===== src/rtl/cjb_alu_op_sequencer_pkg.sv =====
// Shared definitions for the ALU op sequencer: FSM states, CNVZ bit positions and
// Func_Sel unit-group codes.
package cjb_alu_op_sequencer_pkg;

   typedef enum logic [1:0] {
      ST_IDLE = 2'b00,
      ST_EXEC = 2'b01,
      ST_RESP = 2'b10
   } seq_state_t;

   localparam int CNVZ_C = 3;
   localparam int CNVZ_N = 2;
   localparam int CNVZ_V = 1;
   localparam int CNVZ_Z = 0;

   localparam logic [1:0] GRP_ARITH = 2'b00;
   localparam logic [1:0] GRP_LOGIC = 2'b01;
   localparam logic [1:0] GRP_SHIFT = 2'b10;
   localparam logic [1:0] GRP_CONST = 2'b11;

endpackage


===== src/rtl/cjb_cnvz_status_reg.sv =====
// Architectural CNVZ flag register; a synchronous clear takes priority over a write.
module cjb_cnvz_status_reg
   import cjb_alu_op_sequencer_pkg::*;
#(
   parameter logic [3:0] RST_VAL = 4'b0000
) (
   input  logic       clk,
   input  logic       rst_n,
   input  logic       clr,
   input  logic       we,
   input  logic [3:0] d,
   output logic [3:0] q
);

   logic [3:0] status_d, status_q;

   always_comb begin
      status_d = status_q;
      if (clr) begin
         status_d = RST_VAL;
      end else if (we) begin
         status_d = d;
      end
   end

   always_ff @(posedge clk or negedge rst_n) begin
      if (!rst_n) begin
         status_q <= RST_VAL;
      end else begin
         status_q <= status_d;
      end
   end

   assign q = status_q;

endmodule


===== src/rtl/cjb_alu_op_sequencer.sv =====
// Initiator-side controller for the 8-bit ALU: accepts op requests, runs one or more
// chained ALU passes, keeps the CNVZ status register and returns the final result.
//
// state   | meaning
// --------+---------------------------------------------------------------
// ST_IDLE | Req_Ready high; waiting for a request
// ST_EXEC | ALU inputs driven from registers; one pass per cycle
// ST_RESP | Rsp_Valid high; response held until Rsp_Ready
module cjb_alu_op_sequencer
   import cjb_alu_op_sequencer_pkg::*;
#(
   parameter int         CNT_W      = 3,
   parameter logic [3:0] STATUS_RST = 4'b0000
) (
   input  logic             Clock,
   input  logic             Resetn,
   input  logic             Req_Valid,
   output logic             Req_Ready,
   input  logic [3:0]       Req_Func,
   input  logic [7:0]       Req_X,
   input  logic [7:0]       Req_Y,
   input  logic [1:0]       Req_K,
   input  logic [CNT_W-1:0] Req_Count,
   input  logic             Req_Use_C,
   input  logic             Req_Flag_WE,
   input  logic             Flag_Clr,
   output logic [3:0]       Func_Sel,
   output logic [7:0]       Operand_X,
   output logic [7:0]       Operand_Y,
   output logic [1:0]       Const_K,
   output logic             cin,
   input  logic [7:0]       ALU_Result,
   input  logic [3:0]       ALU_CNVZ,
   output logic             Rsp_Valid,
   input  logic             Rsp_Ready,
   output logic [7:0]       Rsp_Result,
   output logic [3:0]       Rsp_CNVZ,
   output logic [3:0]       Status_CNVZ
);

   seq_state_t       state_d, state_q;
   logic [3:0]       func_d, func_q;
   logic [7:0]       x_d, x_q;
   logic [7:0]       y_d, y_q;
   logic [1:0]       k_d, k_q;
   logic             cin_d, cin_q;
   logic             use_c_d, use_c_q;
   logic             flag_we_d, flag_we_q;
   logic [CNT_W-1:0] cnt_d, cnt_q;
   logic [7:0]       rsp_result_d, rsp_result_q;
   logic [3:0]       rsp_cnvz_d, rsp_cnvz_q;
   logic             status_we;

   always_comb begin
      state_d      = state_q;
      func_d       = func_q;
      x_d          = x_q;
      y_d          = y_q;
      k_d          = k_q;
      cin_d        = cin_q;
      use_c_d      = use_c_q;
      flag_we_d    = flag_we_q;
      cnt_d        = cnt_q;
      rsp_result_d = rsp_result_q;
      rsp_cnvz_d   = rsp_cnvz_q;
      status_we    = 1'b0;
      case (state_q)
         ST_IDLE: begin
            if (Req_Valid) begin
               func_d    = Req_Func;
               x_d       = Req_X;
               y_d       = Req_Y;
               k_d       = Req_K;
               cnt_d     = Req_Count;
               use_c_d   = Req_Use_C;
               flag_we_d = Req_Flag_WE;
               cin_d     = Req_Use_C ? Status_CNVZ[CNVZ_C] : 1'b0;
               state_d   = ST_EXEC;
            end
         end
         ST_EXEC: begin
            if (cnt_q != '0) begin
               // Chain result and carry into the next pass.
               x_d   = ALU_Result;
               cin_d = use_c_q ? ALU_CNVZ[CNVZ_C] : 1'b0;
               cnt_d = cnt_q - CNT_W'(1);
            end else begin
               rsp_result_d = ALU_Result;
               rsp_cnvz_d   = ALU_CNVZ;
               status_we    = flag_we_q;
               state_d      = ST_RESP;
            end
         end
         ST_RESP: begin
            if (Rsp_Ready) begin
               state_d = ST_IDLE;
            end
         end
         default: state_d = ST_IDLE;
      endcase
   end

   always_ff @(posedge Clock or negedge Resetn) begin
      if (!Resetn) begin
         state_q      <= ST_IDLE;
         func_q       <= '0;
         x_q          <= '0;
         y_q          <= '0;
         k_q          <= '0;
         cin_q        <= 1'b0;
         use_c_q      <= 1'b0;
         flag_we_q    <= 1'b0;
         cnt_q        <= '0;
         rsp_result_q <= '0;
         rsp_cnvz_q   <= '0;
      end else begin
         state_q      <= state_d;
         func_q       <= func_d;
         x_q          <= x_d;
         y_q          <= y_d;
         k_q          <= k_d;
         cin_q        <= cin_d;
         use_c_q      <= use_c_d;
         flag_we_q    <= flag_we_d;
         cnt_q        <= cnt_d;
         rsp_result_q <= rsp_result_d;
         rsp_cnvz_q   <= rsp_cnvz_d;
      end
   end

   cjb_cnvz_status_reg #(
      .RST_VAL (STATUS_RST)
   ) u_status (
      .clk   (Clock),
      .rst_n (Resetn),
      .clr   (Flag_Clr),
      .we    (status_we),
      .d     (ALU_CNVZ),
      .q     (Status_CNVZ)
   );

   assign Req_Ready  = (state_q == ST_IDLE);
   assign Rsp_Valid  = (state_q == ST_RESP);
   assign Func_Sel   = func_q;
   assign Operand_X  = x_q;
   assign Operand_Y  = y_q;
   assign Const_K    = k_q;
   assign cin        = cin_q;
   assign Rsp_Result = rsp_result_q;
   assign Rsp_CNVZ   = rsp_cnvz_q;

endmodule


===== config.mk =====
export PLATFORM = ihp-sg13g2
export DESIGN_NAME = cjb_alu_op_sequencer
export DESIGN_NICKNAME = d
export VERILOG_FILES = /design/src/rtl/cjb_alu_op_sequencer_pkg.sv /design/src/rtl/cjb_cnvz_status_reg.sv /design/src/rtl/cjb_alu_op_sequencer.sv
export SDC_FILE = /design/constraint.sdc
export NUM_CORES = 1
export LEC_CHECK = 0
export BUFFER_PORTS_ARGS = -buffer_cell sg13g2_buf_4
export CORE_UTILIZATION = 49
export DETAILED_ROUTE_END_ITERATION = 10
export PLACE_DENSITY = 0.78
export SYNTH_ARGS = -nofsm -noshare
export SYNTH_HDL_FRONTEND = slang
export SYNTH_HIERARCHICAL = 1
export SYNTH_SLANG_ARGS = --single-unit
export TNS_END_PERCENT = 10

===== constraint.sdc =====
create_clock -name Clock -period 1.4 [get_ports Clock]
set_input_delay 0.28 -clock Clock [delete_from_list [all_inputs] [get_ports Clock]]
set_output_delay 0.28 -clock Clock [all_outputs]
set_load 0.05 [all_outputs]

# Word-level counts from Yosys, hierarchy flattened
# Index checks and enable logic that the tools add are counted.
# totals
ff_bits	46
input_bits	44
output_inout_bits	41
word_cells	47
# op_classes
n_eq_ne	6
add_sub_neg	1
bitwise	1
n_mux	19
reduce_logical	8
# ops
cell	count
8-bit two-way mux	2
8-bit case mux with 2 select lines	1
4-bit two-way mux	2
1-bit two-way mux	6
2-bit two-way mux	3
3-bit two-way mux	2
2-bit inequality test (second input constant)	3
2-bit case mux with 3 select lines	1
3-bit case mux with 2 select lines	1
3-bit AND reduction	2
2-bit AND reduction	2
2-bit nonzero test	2
3-bit nonzero test	1
3-bit by 1-bit subtractor with 3-bit output (second input constant)	1
2-bit by 1-bit == test with 1-bit output (second input constant)	1
2-bit == test (second input constant)	1
2-bit logical NOT	1
2-bit by 1-bit inequality test with 1-bit output (second input constant)	1
1-bit case mux with 2 select lines	1
1-bit NOT	1

# Logic depth before layout (Yosys ltp)
# Gate-level depths: netlist of run 1.
# logic_depth
ltp_word	5
mapped_depth	7

# By module
# Netlist of run 1, hierarchy kept.
# modules_own_cells
mod	n_inst	seq_area_each_um2	area_per_inst_um2	cells_per_inst
cjb_alu_op_sequencer	1	2057.5	3311.2	125
cjb_cnvz_status_reg	1	196.0	297.6	16

# Least setup slack after synthesis of run 1
# OpenSTA, ideal clock, no wires.
# synth_path
path_kind	reg-to-reg
startpoint	register state_q[0]
endpoint	register func_q[0], in the netlist Func_Sel[0]
arrival_time_ps	1206
period_less_slack_ps	1327
setup_time_ps	121
stages_incl_launch_ff	5
slack_ps	73
path_cell_list	dfrbpq_1 > nor2_1 > nand2_2 > buf_2 > mux2_1
# synth_between
elab_chain_len	2
# synth_lines
item	line_no	text
start: declaration	cjb_alu_op_sequencer.sv:41	seq_state_t state_d, state_q;
start signal: assignment	cjb_alu_op_sequencer.sv:117	state_q <= state_d;
2-bit logical NOT	n/a	
via Req_Ready	cjb_alu_op_sequencer.sv:18	output logic Req_Ready,
2-bit AND reduction (no source line)	n/a	
end signal: assignment	cjb_alu_op_sequencer.sv:118	func_q <= func_d;
end: declaration	cjb_alu_op_sequencer.sv:42	logic [3:0] func_d, func_q;
# The timed path passes the listed nets, and every way through them passes these cells.
# A chain may end at the register's enable or synchronous reset.

# Worst setup path in the final report of run 1
# layout_path
startpoint	register state_q[0]
endpoint	output port Req_Ready
# layout_between
elab_chain_len	1
# layout_lines
item	line_no	text
2-bit logical NOT	cjb_alu_op_sequencer.sv:142	assign Req_Ready = (state_q == ST_IDLE);
end: declaration	cjb_alu_op_sequencer.sv:18	
# No other way between the ends.

==> flow_metrics.py, run 1 <==
metrics = {
    "critical_path": {
        "worstPathCellList": "buf_1, nor2_1, buf_4",
        "end_kind": "output pin",
        "path_max_fanout": 8,
        "worstPathBufferInverterCount": 2,
        "path_class": "reg2out",
        "worst-endpoint-required_ns": 1.12,
        "critPathTopFamily": "buffers and inverters",
        "slowest_stage": "dfrbpq_1",
        "slowest_delay_ns": 0.19,
        "start_kind": "flop",
        "r2r_cells": 4,
        "critical_path_depth": 3,
        "crit_arrival_ns": 0.92,
    },
    "logic_synthesis": {
        "synthesis.nets": 185,
        "ys_types": 22,
        "ys_top_cells_by_count": "dfrbpq_1 (46), mux2_1 (34), mux2_2 (13)",
        "synth_area_leaders": "dfrbpq_1 (62%), mux2_1 (17%), mux2_2 (7.2%)",
        "syn_area_per_cell_um2": 25.6,
        "yosysTopAreaCell": "dfrbpq_1",
        "yosysTopAreaCellShare_pct": 62.4,
        "netlist_instances": 141,
        "seq_area_frac_synth_pct": 62.4,
        "ys_ff_latch": 46,
        "ys_warn_count": 4,
        "synth_ff_type": "dfrbpq_1",
        "synth.most_common_cell": "dfrbpq_1",
        "synth_area_mm2": 0.00361,
    },
    "final_layout": {
        "postLayoutCellArea_mm2": 0.00504,
        "drive_gt1_share_pct": 45.2,
        "area_delta_synth_final_pct": 39.7,
        "nets": 292,
        "diodes": 0,
        "finalNonFillerCells": 248,
    },
    "cts": {
        "cts_setup_buffers": 0,
        "cts_tree": "done",
        "clock_path_buffers": 2,
        "clkTransAtPathRegs_ns": 0.05,
        "htree_levels": 3,
        "cts_buffers": 9,
        "cts_root_buf": "buf_4",
        "clock_sinks": 46,
        "clock_latency_ns": 0.23,
        "hold_buffers": 0,
        "cts_resized": 0,
    },
    "floorplanning": {
        "ios": 85,
        "dieArea_mm2": 0.0146,
        "start_util_pct": 50.8,
        "fp.dieW_um": 121,
        "die-height_um": 121,
        "tap_cells": 0,
        "coreArea_mm2": 0.00711,
        "num_rows": 22,
    },
    "place": {
        "hpwlAfterDp_um": 6310,
        "dp_cells": 237,
        "portBuffers": 84,
        "gp_congestion": 0.511,
        "dpl-instance-area_mm2": 0.00490,
        "dp_slack_ns": 0.256,
    },
    "timing": {
        "whs_ns": 0.180,
        "setup_viol": 0,
        "drv_fanout": 0,
        "drv_slew": 0,
        "fin_setup_tns_ns": 0,
        "worst_slack_ns": 0.205,
        "timing.final.crit_share_pct": 85.4,
        "rsz0062_at_grt": "no",
        "worst_pin_slew_ns": 0.228,
        "max_slew_margin_pct": 90.9,
        "fmax_ghz": 0.837,
        "finalHoldViolations": 0,
        "min_period_ns": 1.20,
        "skew_ns": 0.00545,
    },
    "detailed_routing": {
        "dr_total_vias": 1417,
        "drtIter0Drc": 93,
        "avgRoutedWirePerCell_um": 30.4,
        "wl_um": 7540,
        "dr.pass1.iters": 4,
        "via_per_inst": 5.71,
        "drc_errors": 0,
        "detail-route-antenna-nets": 0,
    },
    "run": {
        "max_cap_viol_count": 0,
    },
    "grt": {
        "grt_pass1_vias": 1605,
        "overflow": 0,
        "grt_max_degree": 9,
        "grt_pass1_wl_um": 11500,
        "grt_usage_pct": 7.54,
        "antenna_found_initial": 0,
    },
    "pwr": {
        "vdd_ir_drop_max_uv": 7510,
        "p_per_area_mw_per_mm2": 1230,
        "p_leak_uw": 0.174,
    },
    "min_path": {
        "hp-class": "in2reg",
        "worstHoldPathCells": 2,
    },
    "status": {
        "outcome": "completed",
    },
}
[stage by stage]
step	power, uW	utilization (%)
final	6180	71.0
after global routing	6450	71.0
after CTS	6230	71.0
after detailed placement	5710	69.0
after global placement	5640	69.0
after floorplan	4760	-
[layer usage]
layer   wire length [um]  share of wire, %  GRT usage (%)
Metal2              4490                60           20.4
Metal3              3030                40           10.9
Metal4                13              0.17              0
Metal5                 0                 0              0
[where the power goes]
part           internal (uW)  switching (uW)  total [uW]
Combinational           1310            1440        2750
Sequential              2640             269        2910
Clock                    240             282         523
[final timing paths]
kind | startpoint | end | slack, ns
worst max-delay path | state_q[0] | Req_Ready | 0.20
min in group asynchronous | Resetn | Rsp_CNVZ[3] | 0.25
max in group asynchronous | Resetn | Const_K[1] | 0.72
worst max register to register | state_q[1] | Rsp_Result[2] | 0.23
worst min-delay path | Flag_Clr | u_status/q[2] | 0.18
worst min register to register | u_status/q[2] | u_status/q[2] | 0.31
[cell type report]
class,instances,area [um^2]
clock inverters,2,10.9
fillers,311,2060
inverters,3,16.3
clock buffers,9,131
flip-flops and latches,46,2250
multi-input cells,88,1270
repair buffers,100,1360
[logic make-up (layout without fill, tap and decap cells)]
family / after synthesis / count (layout) / synth area share [%]
AND/OR/NAND/NOR: 30 / 30 / 7.89
buffers and inverters: 7 / 114 / 2.26
flip-flops: 46 / 46 / 62.4
multiplexers: 47 / 47 / 24.3
AO/OA/AOI/OAI: 11 / 11 / 3.12
[state kept, by name (all words and copies together), names as in the netlist]
name and count:
flag_we_q 1, Rsp_CNVZ 4, state_q 2, u_status/q 4, Rsp_Result 8, Operand_X 8
cin 1, Func_Sel 4, use_c_q 1, cnt_q 3, Operand_Y 8, Const_K 2
[cell usage in the layout, fill, tap and decap left out, types with 4 or more instances in the layout]
cell       n
a21oi_1    6
and2_1     4
buf_1     13
buf_4     96
dfrbpq_1  46
inv_1      5
mux2_1    34
mux2_2    13
nand2_1    4
nand2b_1   6
nor2b_1    6
Power figures use the tool's default switching activity.
==> run 2: changes to the inputs <==
Settings changed: RECOVER_POWER set to 100, SLEW_MARGIN set to 20.
==> run 2 against run 1 <==
Compared with the run above:
- register-to-register slack worse by 0.07 ns
- sequential share of layout area up 3.2 points
- global-route usage unchanged
- critical path type is now reg2reg
==> flow_metrics.py, run 2 (synthesis gave the netlist of run 1 again) <==
metrics = {
    "grt": {
        "grt_pass1_wl_um": 11500,
        "grt_pass1_vias": 1605,
        "grt_usage_pct": 7.54,
        "overflow": 0,
        "top_usage_layer": "Metal2",
        "grt_use_metal4_pct": 0,
        "grtUsagemetal3_pct": 10.9,
        "grt_max_degree": 9,
        "grtUsagemetal2_pct": 20.4,
        "antenna_found_initial": 0,
    },
    "place": {
        "dp_slack_ns": 0.256,
        "gp_congestion": 0.511,
        "dpl-instance-area_mm2": 0.00490,
        "portBuffers": 84,
        "hpwlAfterDp_um": 6310,
    },
    "cts": {
        "clock_path_buffers": 2,
        "cts_buffers": 9,
        "htree_levels": 3,
        "cts_setup_buffers": 0,
        "clock_sinks": 46,
        "hold_buffers": 0,
        "cts_root_buf": "buf_4",
        "cts_tree": "done",
        "cts_resized": 0,
        "clock_latency_ns": 0.23,
        "clkTransAtPathRegs_ns": 0.04,
    },
    "floorplanning": {
        "fp.dieW_um": 121,
        "ios": 85,
        "coreArea_mm2": 0.00711,
        "tap_cells": 0,
        "start_util_pct": 50.8,
        "die-height_um": 121,
        "dieArea_mm2": 0.0146,
        "num_rows": 22,
    },
    "timing": {
        "setup_viol": 0,
        "timing.final.crit_share_pct": 88.7,
        "min_period_ns": 1.24,
        "skew_ns": 0.00412,
        "finalHoldViolations": 0,
        "drv_fanout": 0,
        "fin_setup_tns_ns": 0,
        "worst_slack_ns": 0.158,
        "worst_pin_slew_ns": 0.249,
        "drv_slew": 0,
        "max_slew_margin_pct": 90.1,
        "fmax_ghz": 0.805,
        "rsz0062_at_grt": "no",
    },
    "detailed_routing": {
        "via_per_inst": 5.65,
        "detail-route-antenna-nets": 0,
        "wl_um": 7600,
        "drc_errors": 0,
        "dr.pass1.iters": 3,
        "dr_total_vias": 1401,
        "avgRoutedWirePerCell_um": 30.6,
        "drtIter0Drc": 71,
    },
    "final_layout": {
        "final_cell_mix": "buf_1 (57), buf_4 (52), dfrbpq_1 (46), mux2_1 (34), mux2_2 (13)",
        "utilization_pct": 66.3,
        "diodes": 0,
        "final_common_cell": "buf_1",
        "postLayoutCellArea_mm2": 0.00471,
        "nets": 292,
        "drive_gt1_share_pct": 26.6,
        "area_delta_synth_final_pct": 30.5,
    },
    "critical_path": {
        "worst-endpoint-required_ns": 1.51,
        "start_kind": "flop",
        "path_class": "reg2reg",
        "crit_arrival_ns": 1.36,
        "end_kind": "flop",
        "path_max_fanout": 8,
    },
    "pwr": {
        "vdd_ir_drop_max_uv": 7430,
        "clockPowerShare_pct": 9.0,
        "switching_power_uw": 1940,
        "p_per_area_mw_per_mm2": 1230,
        "p_leak_uw": 0.183,
        "p_int_uw": 3840,
        "p_sw_share_pct": 33.6,
        "seq_power_share_pct": 49.6,
        "p_comb_share_pct": 41.4,
    },
    "run": {
        "max_cap_viol_count": 0,
    },
    "min_path": {
        "hp-class": "in2reg",
    },
    "status": {
        "outcome": "completed",
    },
}
-- run 2: cell count changes in the layout (fill, tap and decap cells not counted) --
cell     change
nand2_1      +1
nor4_1       +1
nand2_2      -1
buf_4       -44
nor4_2       -1
buf_1       +44
-- run 2: worst paths after layout --
path / start / to / slack (ns) / cells past startpoint
setup reg to reg: state_q[1] / Rsp_Result[2] / 0.16 / 4
hold / removal: Flag_Clr / u_status/q[2] / 0.18 / 2
min in group asynchronous: Resetn / Rsp_CNVZ[3] / 0.34 / 1
hold reg to reg: u_status/q[2] / u_status/q[2] / 0.30 / 2
max in group asynchronous: Resetn / Const_K[1] / 0.51 / 3
setup / recovery: state_q[1] / Rsp_Result[2] / 0.16 / 4
-- run 2: routing by layer --
metal	vias to the layer above	routed length, um
Metal4	0	23
Metal2	645	4540
Metal3	9	3040
Metal1	747	-
Metal5	-	0
-- run 2: final cells by class --
cell class / count / area (um^2)
Multi-Input combinational cell: 88 / 1260
Clock buffer: 9 / 131
Clock inverter: 2 / 10.9
Fill cell: 349 / 2400
Timing Repair Buffer: 100 / 1040
Inverter: 3 / 16.3
Sequential cell: 46 / 2250
-- run 2: power groups by stage --
stage	clock network, uW	logic (uW)	registers [uW]
6_report	519	2400	2870
5_1_grt	580	2550	2930
3_5_place_dp	0	2770	2930
2_1_floorplan	0	1080	3690
3_3_place_gp	0	2740	2910
4_1_cts	534	2780	2910
-- run 2: metrics by stage --
stage,std cells,hold slack [ns],total power (uW)
2_1_floorplan,141,0.298,4760
5_1_grt,248,0.155,6060
4_1_cts,248,0.172,6230
3_5_place_dp,237,0.298,5710
6_report,248,0.181,5790
3_3_place_gp,237,0.292,5640
-- run 2: critical path: stages (launching register included) --
cell and delay (ns):
dfrbpq_1 0.24, nand2b_2 0.17, nor4_1 0.22, buf_1 0.27
mux2_2 0.23
==> run 3: changes to the inputs <==
Clock period 1.4 ns to 1.2 ns, I/O delays scaled along.
==> run 3 against run 2 <==
Compared with the run above:
- register-to-register slack got worse by 0.07 ns
- clock power increased by 16%
- clock skew is 0.00055 ns higher
- clock-buffer cell count unchanged
- critical endpoint is now Req_Ready
==> flow_metrics.py, run 3 (synthesis gave the netlist of run 1 again) <==
metrics = {
    "status": {
        "outcome": "completed",
    },
    "final_layout": {
        "nets": 293,
        "drive_gt1_share_pct": 28.9,
        "final_common_cell": "buf_1",
        "postLayoutCellArea_mm2": 0.00475,
        "finalNonFillerCells": 249,
        "area_delta_synth_final_pct": 31.5,
        "utilization_pct": 66.8,
        "diodes": 0,
        "fillers": 329,
        "final_cell_mix": "buf_1 (56), buf_4 (53), dfrbpq_1 (46), mux2_1 (34), mux2_2 (13)",
    },
    "timing": {
        "setup_viol": 0,
        "fin_setup_tns_ns": 0,
        "rsz0062_at_grt": "no",
        "skew_ns": 0.00466,
        "finalHoldViolations": 0,
        "worst_pin_slew_ns": 0.250,
        "min_period_ns": 1.12,
        "fmax_ghz": 0.890,
        "max_slew_margin_pct": 90.0,
        "timing.final.crit_share_pct": 93.7,
        "drv_fanout": 0,
        "whs_ns": 0.150,
        "drv_slew": 0,
    },
    "pwr": {
        "p_comb_share_pct": 42.3,
        "p_sw_share_pct": 33.9,
        "seq_power_share_pct": 48.9,
        "switching_power_uw": 2310,
        "p_int_uw": 4520,
        "p_per_area_mw_per_mm2": 1440,
        "clockPowerShare_pct": 8.8,
        "p_leak_uw": 0.185,
        "vdd_ir_drop_max_uv": 7420,
    },
    "detailed_routing": {
        "dr_total_vias": 1478,
        "dr.pass1.iters": 4,
        "drtIter0Drc": 84,
        "avgRoutedWirePerCell_um": 30.6,
        "drc_errors": 0,
        "via_per_inst": 5.94,
        "detail-route-antenna-nets": 0,
        "wl_um": 7620,
    },
    "cts": {
        "cts_tree": "done",
        "clock_latency_ns": 0.23,
        "cts_root_buf": "buf_4",
        "clock_path_buffers": 2,
        "cts_buffers": 9,
        "htree_levels": 3,
        "clock_sinks": 46,
        "hold_buffers": 0,
        "clkTransAtPathRegs_ns": 0.05,
    },
    "critical_path": {
        "path_class": "reg2out",
        "path_max_fanout": 5,
        "end_kind": "output pin",
        "worst-endpoint-required_ns": 0.96,
        "start_kind": "flop",
        "crit_arrival_ns": 0.88,
    },
    "grt": {
        "overflow": 0,
        "grt_usage_pct": 7.42,
        "antenna_found_initial": 0,
        "grt_pass1_vias": 1586,
        "grt_max_degree": 9,
        "grt_pass1_wl_um": 11600,
    },
    "floorplanning": {
        "ios": 85,
        "num_rows": 22,
        "tap_cells": 0,
        "start_util_pct": 50.8,
        "die-height_um": 121,
        "fp.dieW_um": 121,
        "dieArea_mm2": 0.0146,
        "coreArea_mm2": 0.00711,
    },
    "place": {
        "dpl-instance-area_mm2": 0.00489,
        "gp_congestion": 0.517,
        "hpwlAfterDp_um": 6390,
        "dp_cells": 238,
        "portBuffers": 84,
    },
    "run": {
        "max_cap_viol_count": 0,
    },
    "min_path": {
        "hp-class": "in2reg",
    },
}
==> run 3: worst paths after layout <==
check | from | to | slack [ns] | depth (start not counted)
min | Flag_Clr | u_status/q[1] | 0.15 | 2
max reg2reg | state_q[0] | Rsp_Result[0] | 0.09 | 4
max in group asynchronous | Resetn | cnt_q[2] | 0.40 | 3
max | state_q[0] | Req_Ready | 0.08 | 3
min in group asynchronous | Resetn | Func_Sel[0] | 0.31 | 1
min reg2reg | u_status/q[0] | u_status/q[0] | 0.30 | 2
==> run 3: stage by stage <==
| stage | setup slack (ns) | power [uW] |
|---|---|---|
| floorplan | -0.0597 | 5560 |
| global placement | 0.111 | 6610 |
| detailed placement | 0.0830 | 6690 |
| CTS | 0.0412 | 7300 |
| global route | 0.00250 | 7120 |
| finish | 0.0761 | 6830 |
==> run 3: metal layers <==
metal / vias to the layer above / share of wire [%] / wire (um) / track usage (%)
Metal1: 756 / - / - / -
Metal5: - / 0 / 0 / 0
Metal3: 23 / 39 / 2960 / 10.2
Metal2: 699 / 60 / 4550 / 20.7
Metal4: 0 / 1.5 / 117 / 0
==> run 3: power groups by stage <==
stage          clock (uW)  combinational (uW)  sequential (uW)
2_1_floorplan           0                1260             4300
5_1_grt               668                3050             3400
3_5_place_dp            0                3280             3410
3_3_place_gp            0                3230             3370
4_1_cts               623                3290             3390
6_report              604                2890             3340
==> run 3: area by class of cell <==
type / instances / area [um^2] / area share, %
flip-flops and latches: 46 / 2250 / 47.5
multi-input cells: 88 / 1280 / 27.0
repair buffers: 101 / 1050 / 22.2
clock buffers: 9 / 131 / 2.75
inverters: 3 / 16.3 / 0.344
clock inverters: 2 / 10.9 / 0.229
==> run 3: critical path, stage by stage (launching register included) <==
cell and delay (ns):
dfrbpq_1 0.22, buf_1 0.14, nor2_2 0.13, buf_4 0.17
==> run 3: timing repair <==
item                                    CTS  global route
setup buffers                             0             0
gates resized for setup                   0             2
endpoints found under the setup margin    0             5
hold endpoints to repair                  0             0
